==> src/rtl/lcd_pkg.sv <==
// Shared constants and types for the LCD line capture path.
package lcd_pkg;
  localparam int LCD_WIDTH  = 160;
  localparam int LCD_HEIGHT = 144;
  typedef logic [1:0] shade_t;
endpackage

==> src/rtl/lcd_line_ram.sv <==
// Ping-pong line storage: two WIDTH x 2-bit banks, one write port, one registered read port.
module lcd_line_ram
  import lcd_pkg::*;
#(
  parameter int WIDTH = LCD_WIDTH,
  parameter int XW    = $clog2(LCD_WIDTH)
) (
  input  logic          clock,
  input  logic          reset_n,
  input  logic          wr_en,
  input  logic          wr_bank,
  input  logic [XW-1:0] wr_addr,
  input  shade_t        wr_data,
  input  logic          rd_bank,
  input  logic [XW-1:0] rd_addr,
  output shade_t        rd_data
);
  localparam logic [XW:0] LINE_END = (XW+1)'(WIDTH);

  shade_t mem [2][WIDTH];

  // Storage has no reset so it maps onto distributed RAM.
  always_ff @(posedge clock)
    if (wr_en) mem[wr_bank][wr_addr] <= wr_data;

  always_ff @(posedge clock or negedge reset_n)
    if (!reset_n)                       rd_data <= '0;
    else if ({1'b0, rd_addr} < LINE_END) rd_data <= mem[rd_bank][rd_addr];
    else                                rd_data <= '0;
endmodule

==> src/rtl/lcd_line_capture.sv <==
// Captures PPU pixel lines into ping-pong buffers and hands completed lines to the encoder.
// Optional LCD_CAPTURE_PALETTE_EN adds bgp input and rd_grey output (BGP-mapped grey level).
module lcd_line_capture
  import lcd_pkg::*;
#(
  parameter int WIDTH  = LCD_WIDTH,
  parameter int HEIGHT = LCD_HEIGHT,
  parameter int XW     = $clog2(WIDTH)
) (
  input  logic          clock,
  input  logic          reset_n,
  input  shade_t        pixel_data,
  input  logic          pixel_clock,
  input  logic          pixel_latch,
  input  logic          vsync,
  output logic          line_valid,
  output logic [7:0]    line_num,
  input  logic [XW-1:0] rd_x,
  output shade_t        rd_data,
  input  logic          line_done,
`ifdef LCD_CAPTURE_PALETTE_EN
  input  logic [7:0]    bgp,
  output logic [7:0]    rd_grey,
`endif
  output logic          frame_start,
  output logic          overrun,
  output logic          short_line
);
  localparam logic [XW:0] LINE_END  = (XW+1)'(WIDTH);
  localparam logic [7:0]  LAST_LINE = 8'(HEIGHT-1);

  logic        pclk_d, latch_d, vsync_d, armed;
  logic        pix_ev, latch_ev, vsync_ev;
  logic        pix_we, line_full, bank_free, swap;
  logic [XW:0] wr_x, px_cnt;
  logic        wr_bank;
  logic [7:0]  wr_line;

  // armed masks the first cycle after reset so a level already high is not an edge.
  always_comb begin
    pix_ev    = armed & pixel_clock & ~pclk_d;
    latch_ev  = armed & pixel_latch & ~latch_d;
    vsync_ev  = armed & vsync & ~vsync_d;
    pix_we    = pix_ev && (wr_x < LINE_END);
    px_cnt    = wr_x + (XW+1)'(pix_we);
    line_full = (px_cnt == LINE_END);
    bank_free = ~line_valid | line_done;
    swap      = latch_ev & line_full & bank_free;
  end

  always_ff @(posedge clock or negedge reset_n)
    if (!reset_n) begin
      armed       <= 1'b0;
      pclk_d      <= 1'b0;
      latch_d     <= 1'b0;
      vsync_d     <= 1'b0;
      wr_x        <= '0;
      wr_bank     <= 1'b0;
      wr_line     <= '0;
      line_valid  <= 1'b0;
      line_num    <= '0;
      frame_start <= 1'b0;
      overrun     <= 1'b0;
      short_line  <= 1'b0;
    end else begin
      armed       <= 1'b1;
      pclk_d      <= pixel_clock;
      latch_d     <= pixel_latch;
      vsync_d     <= vsync;
      frame_start <= vsync_ev;
      overrun     <= latch_ev & line_full & ~bank_free;
      short_line  <= latch_ev & ~line_full;
      if (pix_we) wr_x <= px_cnt;
      if (latch_ev) begin
        wr_x <= '0;
        if (wr_line != LAST_LINE) wr_line <= wr_line + 8'd1;
      end
      // Vsync wins over a same-cycle latch; the latch already used the old wr_line.
      if (vsync_ev) begin
        wr_x    <= '0;
        wr_line <= '0;
      end
      if (swap) begin
        wr_bank    <= ~wr_bank;
        line_valid <= 1'b1;
        line_num   <= wr_line;
      end else if (line_done) begin
        line_valid <= 1'b0;
      end
    end

  lcd_line_ram #(.WIDTH(WIDTH), .XW(XW)) u_ram (
    .clock   (clock),
    .reset_n (reset_n),
    .wr_en   (pix_we),
    .wr_bank (wr_bank),
    .wr_addr (wr_x[XW-1:0]),
    .wr_data (pixel_data),
    .rd_bank (~wr_bank),
    .rd_addr (rd_x),
    .rd_data (rd_data)
  );

`ifdef LCD_CAPTURE_PALETTE_EN
  // bgp is registered alongside the RAM read so rd_grey tracks rd_data with equal latency.
  logic [7:0] bgp_q;
  always_ff @(posedge clock or negedge reset_n)
    if (!reset_n) bgp_q <= '0;
    else          bgp_q <= bgp;
  assign rd_grey = {4{~bgp_q[{rd_data, 1'b0} +: 2]}};
`endif
endmodule

==> config.mk <==
export PLATFORM = ihp-sg13g2
export DESIGN_NAME = lcd_line_capture
export DESIGN_NICKNAME = d
export VERILOG_FILES = /design/src/rtl/lcd_pkg.sv /design/src/rtl/lcd_line_ram.sv /design/src/rtl/lcd_line_capture.sv
export SDC_FILE = /design/constraint.sdc
export NUM_CORES = 1
export LEC_CHECK = 0
export BUFFER_PORTS_ARGS = -buffer_cell sg13g2_buf_4
export CAP_MARGIN = 20
export CORE_MARGIN = 24
export CORE_UTILIZATION = 55
export CTS_CLUSTER_SIZE = 4
export DETAILED_ROUTE_END_ITERATION = 8
export PLACE_DENSITY = 0.84
export SLEW_MARGIN = 20
export SYNTH_ARGS = -nofsm -noshare
export SYNTH_HDL_FRONTEND = slang
export SYNTH_SLANG_ARGS = --single-unit
==> constraint.sdc <==
create_clock -name clock -period 1.5 [get_ports clock]
set_input_delay 0.15 -clock clock [delete_from_list [all_inputs] [get_ports clock]]
set_output_delay 0.15 -clock clock [all_outputs]
set_load 0.01 [all_outputs]
==> results.json, run 1 <==
{
  "ir_drop_mv": 27.3,
  "grtUsagemetal2": 0.345,
  "antenna_found_initial": 0,
  "diodes": 0,
  "fin_area_sq_um": 81100,
  "power_frac_clock": 0.531,
  "max_slew_margin": 0.835,
  "setup-violations-final": 560,
  "drcViolationCount": 0,
  "synth-seq-cells": 676,
  "final.period_utilization": 1.30,
  "grt_max_degree": 17,
  "metal4_usage": 0.0249,
  "hold_path_class": "input port to register",
  "timing.final.crit_period_ps": 1950,
  "h-tree-depth": 5,
  "grt_util_metal3": 0.194,
  "violations": "fanout limit, setup timing",
  "slew_viol_final": 0,
  "cts_tree": "done",
  "dp_cells": 3307,
  "status": "finished, violations left",
  "drv_fanout": 1,
  "syn_area_sq_um": 60100,
  "switching_share": 0.170,
  "p_comb_frac": 0.036,
  "dp.final_hpwl_um": 94400,
  "hold-path-cell-count": 3,
  "startpoint_type": "register",
  "io_pins": 30,
  "tapCellCount": 0,
  "r2r-start": "wr_bank",
  "drt_wl_total_um": 174000,
  "postLayoutCoreUtil": 0.756,
  "final_nets": 3631,
  "fillCellCount": 3223,
  "p_sw_mw": 9.67,
  "final_common_cell": "mux2_1",
  "hold_violations": 0,
  "worstSetupPathType": "register to register",
  "die_y_um": 379,
  "required_ps": 1780,
  "cp_data_arrival_time_ps": 2230,
  "setup_ws_ps": -454,
  "layout_common_cells": "mux2_1 (684), dfrbpq_1 (674), tiehi (641)",
  "critPathCapture": "u_ram.rd_data[0]",
  "grt_overflow": 0,
  "die_x_um": 379,
  "p_int_mw": 47.3,
  "clock_path_buffers": 4,
  "critical_path.max_fanout": 7,
  "maxCapViolCount": 0,
  "busiest_layer": "Metal2",
  "cts_buffers": 218,
  "power_density_nw_per_um2": 703,
  "place.gp.congestion": 0.516,
  "yosysSeqAreaShare": 0.551,
  "synth.top_cell.area_share": 0.551,
  "fin_worst_skew_ps": 25.3,
  "p_leak_nw": 2560,
  "r2r_setup_slack_ps": -450,
  "num_vias": 27000,
  "firstDrtPassIters": 5,
  "die-area_sq_um": 143000,
  "fmax_ghz": 0.512,
  "fin_cells": 3622,
  "core-area_sq_um": 107000,
  "cp-startpoint": "wr_bank",
  "grt_pass1_vias": 25500,
  "area_growth_pct": 35.0,
  "yosysTopAreaCell": "dfrbpq_1",
  "grt_usage": 0.136,
  "timing.rr.end": "u_ram.rd_data[0]",
  "num_rows": 86,
  "initialDrtViolationCount": 3084,
  "worstSetupEndpointType": "register",
  "worstRegToRegCells": 11,
  "synth_flop_cell": "dfrbpq_1",
  "path_clk_slew_ps": 20,
  "yosys_warnings": 1,
  "rsz0062_at_grt": "yes",
  "viasPerCell": 7.45,
  "start_util": 0.560,
  "ys_types": 35,
  "syn_inst": 2423,
  "routedWlPerCell_um": 48.0,
  "clock-root-buffer": "buf_16",
  "yosys-top-cells-area": "dfrbpq_1 (55%), mux2_1 (21%), mux4_1 (11%), nand2_1 (3.3%), buf_1 (1.5%)",
  "grt_first_pass_wirelength_um": 220000,
  "layout-drive-gt1-share": 0.224,
  "avgSynthCellArea_sq_um": 24.8,
  "cts_sinks": 676,
  "clk_latency_ps": 420,
  "place_area_sq_um": 67700,
  "ant_nets": 0,
  "worstMarginPinSlew_ps": 413,
  "power_frac_seq": 0.433,
  "numPortBuffers": 29
}
-- timing repair --
action                                 CTS  global route
hold buffers                             5             0
endpoints found under the hold margin    7             0
setup endpoints to repair              575           580
resized for setup                      189           208
pin swaps                               35            25
setup buffers                           35            54
-- sequential cells by signal, indices dropped and copies added, names as in the netlist, 2 cells and up --
name	flops
u_ram.mem	640
wr_x	9
line_num	8
wr_line	8
u_ram.rd_data	2
-- metrics by stage --
step / setup TNS (ps) / power [mW] / hold slack (ps) / setup slack (ps)
4_1_cts: -5070 / 56.2 / 29.4 / -247
3_3_place_gp: -18930 / 26.5 / 247 / -286
2_1_floorplan: 0 / 25.9 / 182 / 79.4
3_5_place_dp: -43440 / 26.5 / 248 / -379
6_report: -83260 / 57.0 / 117 / -454
5_1_grt: -113040 / 57.7 / 53.9 / -430
-- per-layer routing --
| metal | vias to the layer above | wire [um] |
|---|---|---|
| Metal1 | 11200 | - |
| Metal2 | 13200 | 84000 |
| Metal3 | 2517 | 64700 |
| Metal4 | 87 | 24600 |
| Metal5 | - | 626 |
-- power groups by stage --
stage / clock (mW) / combinational (mW) / sequential, mW
2_1_floorplan: 0 / 1.11 / 24.8
3_3_place_gp: 0 / 1.66 / 24.8
3_5_place_dp: 0 / 1.69 / 24.9
4_1_cts: 29.7 / 1.76 / 24.7
5_1_grt: 30.9 / 2.10 / 24.7
6_report: 30.3 / 2.02 / 24.7
-- cells in the mapped netlist, types with 3 or more instances --
library cell and count:
a21o_1 4, a21oi_1 22, a221oi_1 8, a22oi_1 23
and2_1 16, and3_1 4, buf_1 122, buf_2 50
buf_4 40, buf_8 31, dfrbpq_1 676, inv_1 14
mux2_1 685, mux4_1 167, nand2_1 274, nand2_2 16
nand2b_1 24, nand3_1 16, nand3b_1 3, nand4_1 12
nor2_1 106, nor2_2 33, nor2b_1 15, nor3_1 18
nor4_1 4, o21ai_1 17, xnor2_1 7, xor2_1 8
-- worst max-delay path, cell delays in order, from the launching register on --
cell and delay, ps:
dfrbpq_2 260, buf_16 120, buf_16 80, buf_2 160, buf_1 160, mux4_1 130, nor2b_1 50, nor3_2 160
nand4_1 240, nand3_1 100, nand4_1 240, nand3_1 100
-- cell families (layout without fill, tap and decap cells) --
kind of cell / count (synthesis) / count (layout) / share of synthesized area
multiplexers: 852 / 852 / 0.313
flip-flops: 676 / 676 / 0.551
AND/OR/NAND/NOR: 546 / 546 / 0.0738
buffers and inverters: 258 / 817 / 0.0455
AO/OA/AOI/OAI: 75 / 75 / 0.0131
XOR/XNOR: 15 / 15 / 0.00362
other: 1 / 641 / 0.000121
-- layout make-up --
type | count | area, sq um | area share
tie cells | 641 | 4650 | 0.0573
inverters | 15 | 87.1 | 0.00107
multi-input cells | 1488 | 25100 | 0.309
repair buffers | 575 | 7910 | 0.0975
flip-flops and latches | 676 | 33100 | 0.408
clock buffers | 227 | 10300 | 0.127
-- worst min-delay path by stage --
| stage | start | endpoint | slack (ps) |
|---|---|---|---|
| 4_1_cts | pixel_data[1] | u_ram.mem[0][25] | 30 |
| 5_1_grt | pixel_data[1] | u_ram.mem[0][25] | 50 |
| 2_1_floorplan | pixel_latch | latch_d | 180 |
| 6_report | pixel_data[1] | u_ram.mem[0][25] | 120 |
| 3_5_place_dp | vsync | vsync_d | 250 |
| 3_3_place_gp | vsync | vsync_d | 250 |
(Power assumes the default switching activity.)
==> inputs of run 2 (changes only) <==
--- a/config.mk
+++ b/config.mk
@@ -5,12 +5,13 @@
 export SDC_FILE = /design/constraint.sdc
 export NUM_CORES = 1
 export LEC_CHECK = 0
-export BUFFER_PORTS_ARGS = -buffer_cell sg13g2_buf_4
-export CAP_MARGIN = 20
+export CAP_MARGIN = 10
 export CORE_MARGIN = 24
 export CORE_UTILIZATION = 55
+export CTS_CLUSTER_DIAMETER = 150
 export CTS_CLUSTER_SIZE = 4
 export DETAILED_ROUTE_END_ITERATION = 8
+export DONT_BUFFER_PORTS = 1
 export PLACE_DENSITY = 0.84
 export SLEW_MARGIN = 20
 export SYNTH_ARGS = -nofsm -noshare
==> run 2 against run 1 <==
Via count fell by 8.1%. Register-to-register slack improved by 120 ps. Maximum frequency rose by 6.8%. Worst setup slack improved by 120 ps. Routed wire length fell by 11%. The run ends with hold timing, fanout limit, setup timing unresolved. First-iteration DRC count fell by 26%. Sequential share of layout area rose by 1.2 points.
==> results.json, run 2 (same netlist as run 1, synthesis figures left out) <==
{
  "status": "finished, violations left",
  "violations": "hold timing, fanout limit, setup timing",
  "cts_sinks": 676,
  "drt_wl_total_um": 155000,
  "cp-startpoint": "wr_bank",
  "place_ws_ps": -354,
  "diodes": 0,
  "path_clk_slew_ps": 20,
  "start_util": 0.560,
  "tapCellCount": 0,
  "die-area_sq_um": 143000,
  "finalPower_mw": 56.2,
  "viasPerCell": 7.34,
  "regArea_sq_um": 33100,
  "die_x_um": 379,
  "cp_data_arrival_time_ps": 2080,
  "timing.final.crit_period_ps": 1830,
  "grt_max_degree": 321,
  "grtUsagemetal2": 0.317,
  "h-tree-depth": 5,
  "multi_input_area_sq_um": 25200,
  "fmax_ghz": 0.547,
  "rsz0062_at_grt": "yes",
  "place.gp.congestion": 0.492,
  "worstSetupEndpointType": "register",
  "final.period_utilization": 1.22,
  "grt_usage": 0.123,
  "num_rows": 86,
  "hold_path_class": "input port to register",
  "largestRegisters": "u_ram.mem (640), wr_x (9)",
  "routedWlPerCell_um": 45.8,
  "worstSetupPathType": "register to register",
  "setup-violations-final": 512,
  "layout_common_cells": "mux2_1 (684), dfrbpq_1 (674), tiehi (641)",
  "grt_util_metal3": 0.179,
  "dp.final_hpwl_um": 79100,
  "area_growth_pct": 31.1,
  "num_vias": 24800,
  "hold_path_startpoint": "pixel_data[0]",
  "r2r_setup_slack_ps": -330,
  "critical_path.max_fanout": 8,
  "grt_pass1_vias": 23600,
  "regMostFlops": "u_ram.mem",
  "grt_first_pass_wirelength_um": 201000,
  "layout-drive-gt1-share": 0.221,
  "ir_drop_mv": 13.9,
  "holdWs_ps": -62.2,
  "p_leak_nw": 2640,
  "grt_overflow": 0,
  "max_slew_margin": 0.726,
  "cts_buffers": 218,
  "core-area_sq_um": 107000,
  "die_y_um": 379,
  "ant_nets": 0,
  "fin_worst_skew_ps": 29.0,
  "metal4_usage": 0.0123,
  "setup_ws_ps": -329,
  "clk_latency_ps": 430,
  "final_nets": 3389,
  "io_pins": 30,
  "startpoint_type": "register",
  "fin_area_sq_um": 78800,
  "power_density_nw_per_um2": 713,
  "firstDrtPassIters": 5,
  "fillCellCount": 3481,
  "hold_violations": 41,
  "maxCapViolCount": 0,
  "slew_viol_final": 0,
  "busiest_layer": "Metal2",
  "drcViolationCount": 0,
  "place_area_sq_um": 65200,
  "cts_tree": "done",
  "drv_fanout": 1,
  "clock_path_buffers": 4,
  "initialDrtViolationCount": 2275,
  "worstRegToRegCells": 11,
  "required_ps": 1750,
  "worstMarginPinSlew_ps": 686,
  "timing.rr.end": "u_ram.rd_data[0]",
  "antenna_found_initial": 1,
  "numPortBuffers": 0,
  "final_common_cell": "mux2_1",
  "largest_reg_flops": 640,
  "clock-root-buffer": "buf_16",
  "finalSetupTns_ps": -42290,
  "r2r-start": "wr_bank",
  "critPathCapture": "u_ram.rd_data[0]"
}
-- run 2: layout make-up --
class / instances / area share
clock buffers: 227 / 0.131
tie cells: 641 / 0.0590
flip-flops and latches: 676 / 0.420
inverters: 15 / 0.00111
repair buffers: 333 / 0.0690
multi-input cells: 1488 / 0.320
-- run 2: what timing repair did --
item / CTS / global route
resized for setup: 147 / 259
endpoints found under the setup margin: 592 / 631
pin swaps: 34 / 26
hold endpoints to repair: 46 / 10
hold buffers: 10 / 2
setup buffers: 17 / 68
-- run 2: worst min-delay path by stage --
stage	end	slack, ps	cells past startpoint
floorplan	latch_d	180	0
global placement	latch_d	180	0
detailed placement	vsync_d	180	0
CTS	u_ram.mem[0][4]	5	1
global route	u_ram.mem[1][0]	10	1
finish	u_ram.mem[1][0]	-60	1
-- run 2: critical path: stages, from the launching register on --
cell and delay [ps]:
dfrbpq_2 210, buf_8 110, buf_16 90, buf_4 110
buf_8 100, mux4_1 180, a22oi_1 190, a21oi_1 120
a221oi_1 190, nand3_1 130, nand4_1 90, nand3_1 140
-- run 2: report_power, final --
group,switching (mW),internal [mW]
clock network,8.21,21.9
logic,0.741,0.625
registers,0.0714,24.6
-- run 2: layer usage --
| metal | share of wire | routed length, um | vias up |
|---|---|---|---|
| Metal3 | 0.38 | 58700 | 1827 |
| Metal2 | 0.51 | 79100 | 12300 |
| Metal4 | 0.11 | 16700 | 49 |
| Metal1 | - | - | 10700 |
| Metal5 | 0.0024 | 377 | - |
-- run 2: stage by stage --
step / utilization / std cells
after floorplan: - / 3063
after global placement: 0.607 / 3056
after detailed placement: 0.607 / 3056
after CTS: 0.712 / 3308
after global routing: 0.734 / 3380
final: 0.734 / 3380
==> inputs of run 3 (changes only) <==
==> constraint.sdc (replaced) <==
create_clock -name clock -period 1.6 [get_ports clock]
set_input_delay 0.16 -clock clock [delete_from_list [all_inputs] [get_ports clock]]
set_output_delay 0.16 -clock clock [all_outputs]
set_load 0.01 [all_outputs]
==> run 3 against run 2 <==
The flow still finishes with violations (hold timing, fanout limit, setup timing). Combinational power shrank 17%. Clock-buffer cell count unchanged. Final cell count decreased by 2.4%. Sequential power shrank 6%. Die area did not move. First-iteration DRC count decreased by 32%. Clock skew shrank 5.1 ps. Worst hold slack improved by 24 ps. Flip-flop and latch count did not move. Non-clock buffer count down 81. Critical path depth shrank 1. Critical endpoint is now u_ram.rd_data[1]. Sequential share of layout area up 1.5 points.
==> results.json, run 3 (same netlist as run 1, synthesis figures left out) <==
{
  "hold-path-cell-count": 1,
  "fin_worst_skew_ps": 23.9,
  "violations": "hold timing, fanout limit, setup timing",
  "fin_cells": 3299,
  "path_clk_slew_ps": 20,
  "clk_latency_ps": 420,
  "final.period_utilization": 1.08,
  "max_stage_delay_ps": 250,
  "cts_buffers": 218,
  "place.gp.congestion": 0.466,
  "crit_path_cell_trace": "buf_8, buf_16, buf_1, buf_8, mux2_1, mux4_1, nand4_1, nand4_1, o21ai_1, o21ai_1",
  "worstRegToRegCells": 10,
  "num_vias": 21900,
  "h-tree-depth": 5,
  "power_frac_clock": 0.534,
  "cts_sinks": 676,
  "ir_drop_mv": 21.2,
  "startpoint_type": "register",
  "setup-violations-final": 39,
  "slowest_stage": "mux4_1",
  "timing.rr.end": "u_ram.rd_data[1]",
  "antenna_found_initial": 0,
  "routedWlPerCell_um": 38.3,
  "r2r_setup_slack_ps": -120,
  "grt_max_degree": 321,
  "postLayoutCoreUtil": 0.708,
  "hold_path_startpoint": "pixel_data[1]",
  "rsz0062_at_grt": "yes",
  "regMostFlops": "u_ram.mem",
  "tapCellCount": 0,
  "clock-root-buffer": "buf_16",
  "viasPerCell": 6.64,
  "clock_path_buffers": 4,
  "core-area_sq_um": 107000,
  "drcViolationCount": 0,
  "largestRegisters": "u_ram.mem (640), wr_x (9)",
  "worstSetupEndpointType": "register",
  "p_sw_mw": 7.95,
  "r2r-start": "wr_bank",
  "hold_path_class": "input port to register",
  "critical_path.max_fanout": 7,
  "p_comb_frac": 0.022,
  "dp.final_hpwl_um": 78500,
  "holdWs_ps": -38.0,
  "ant_nets": 0,
  "die_x_um": 379,
  "cts_tree": "done",
  "finalSetupTns_ps": -568,
  "status": "finished, violations left",
  "p_int_mw": 44.2,
  "hold_violations": 88,
  "largest_reg_flops": 640,
  "worstSetupPathType": "register to register",
  "slew_viol_final": 0,
  "whs_endpoint": "u_ram.mem[1][27]",
  "drv_fanout": 1,
  "diodes": 0,
  "p_leak_nw": 2710,
  "dp_cells": 3038,
  "drt_wl_total_um": 126000,
  "die-area_sq_um": 143000,
  "grt_usage": 0.113,
  "required_ps": 1880,
  "layout_common_cells": "mux2_1 (685), dfrbpq_1 (675), tiehi (641)",
  "final_common_cell": "mux2_1",
  "fmax_ghz": 0.580,
  "grt_first_pass_wirelength_um": 186000,
  "switching_share": 0.152,
  "grt_pass1_vias": 23000,
  "firstDrtPassIters": 5,
  "initialDrtViolationCount": 1537,
  "die_y_um": 379,
  "power_density_nw_per_um2": 686,
  "path_buf_inv": 4,
  "path_delay_family": "multiplexers",
  "worstMarginPinSlew_ps": 477,
  "timing.final.crit_period_ps": 1720,
  "power_frac_seq": 0.444,
  "grt_overflow": 0,
  "io_pins": 30,
  "final_nets": 3308,
  "start_util": 0.560,
  "cp_data_arrival_time_ps": 2000,
  "setup_ws_ps": -124,
  "numPortBuffers": 0,
  "num_rows": 86,
  "place_area_sq_um": 64800,
  "maxCapViolCount": 0,
  "area_growth_pct": 26.5,
  "fin_area_sq_um": 76000,
  "max_slew_margin": 0.810,
  "layout-drive-gt1-share": 0.152
}
==> run 3: cell types whose count changed in the layout (fill, tap and decap cells not counted), sizes merged <==
cell         change
buf             -79
dlygate4sd3      -2
==> run 3: stage by stage <==
step	setup WS, ps	power [mW]
2_1_floorplan	169	24.3
3_3_place_gp	-243	24.3
3_5_place_dp	-245	24.3
4_1_cts	-65.6	52.0
5_1_grt	-636	53.0
6_report	-124	52.1
==> run 3: power groups by stage <==
| stage | combinational, mW | sequential, mW | clock (mW) |
|---|---|---|---|
| floorplan | 1.04 | 23.3 | 0 |
| global placement | 1.02 | 23.3 | 0 |
| detailed placement | 1.03 | 23.3 | 0 |
| CTS | 1.07 | 23.1 | 27.8 |
| global route | 1.27 | 23.2 | 28.6 |
| finish | 1.14 | 23.1 | 27.8 |
==> run 3: how the worst max path moves through the flow <==
stage	from	slack [ps]	end	depth (start not counted)
after floorplan	rd_x[1]	170	u_ram.rd_data[1]	8
after global placement	rd_x[1]	-240	u_ram.rd_data[0]	7
after detailed placement	rd_x[1]	-250	u_ram.rd_data[0]	7
after CTS	wr_bank	-70	u_ram.rd_data[1]	10
after global routing	rd_x[1]	-640	u_ram.rd_data[1]	7
final	wr_bank	-120	u_ram.rd_data[1]	10
==> run 3: what timing repair did <==
action | in CTS | in global routing
pin swaps | 10 | 9
setup buffers | 4 | 14
setup endpoints to repair | 240 | 463
endpoints found under the hold margin | 45 | 1
gates resized for setup | 22 | 82
hold buffers | 9 | 1
==> run 3: area by class of cell <==
class / count / area [sq um]
timing repair buffer: 252 / 3330
fill: 3872 / 31400
tie: 641 / 4650
inverter: 15 / 83.5
clock buffer: 227 / 10300
multi-input combinational: 1488 / 24500
sequential: 676 / 33100
==> run 3: per-layer routing <==
layer	up-vias	wire, um	global-route usage
Metal1	10500	-	-
Metal2	10600	68100	0.287
Metal3	831	52000	0.170
Metal4	4	6250	0.00687
Metal5	-	16	0
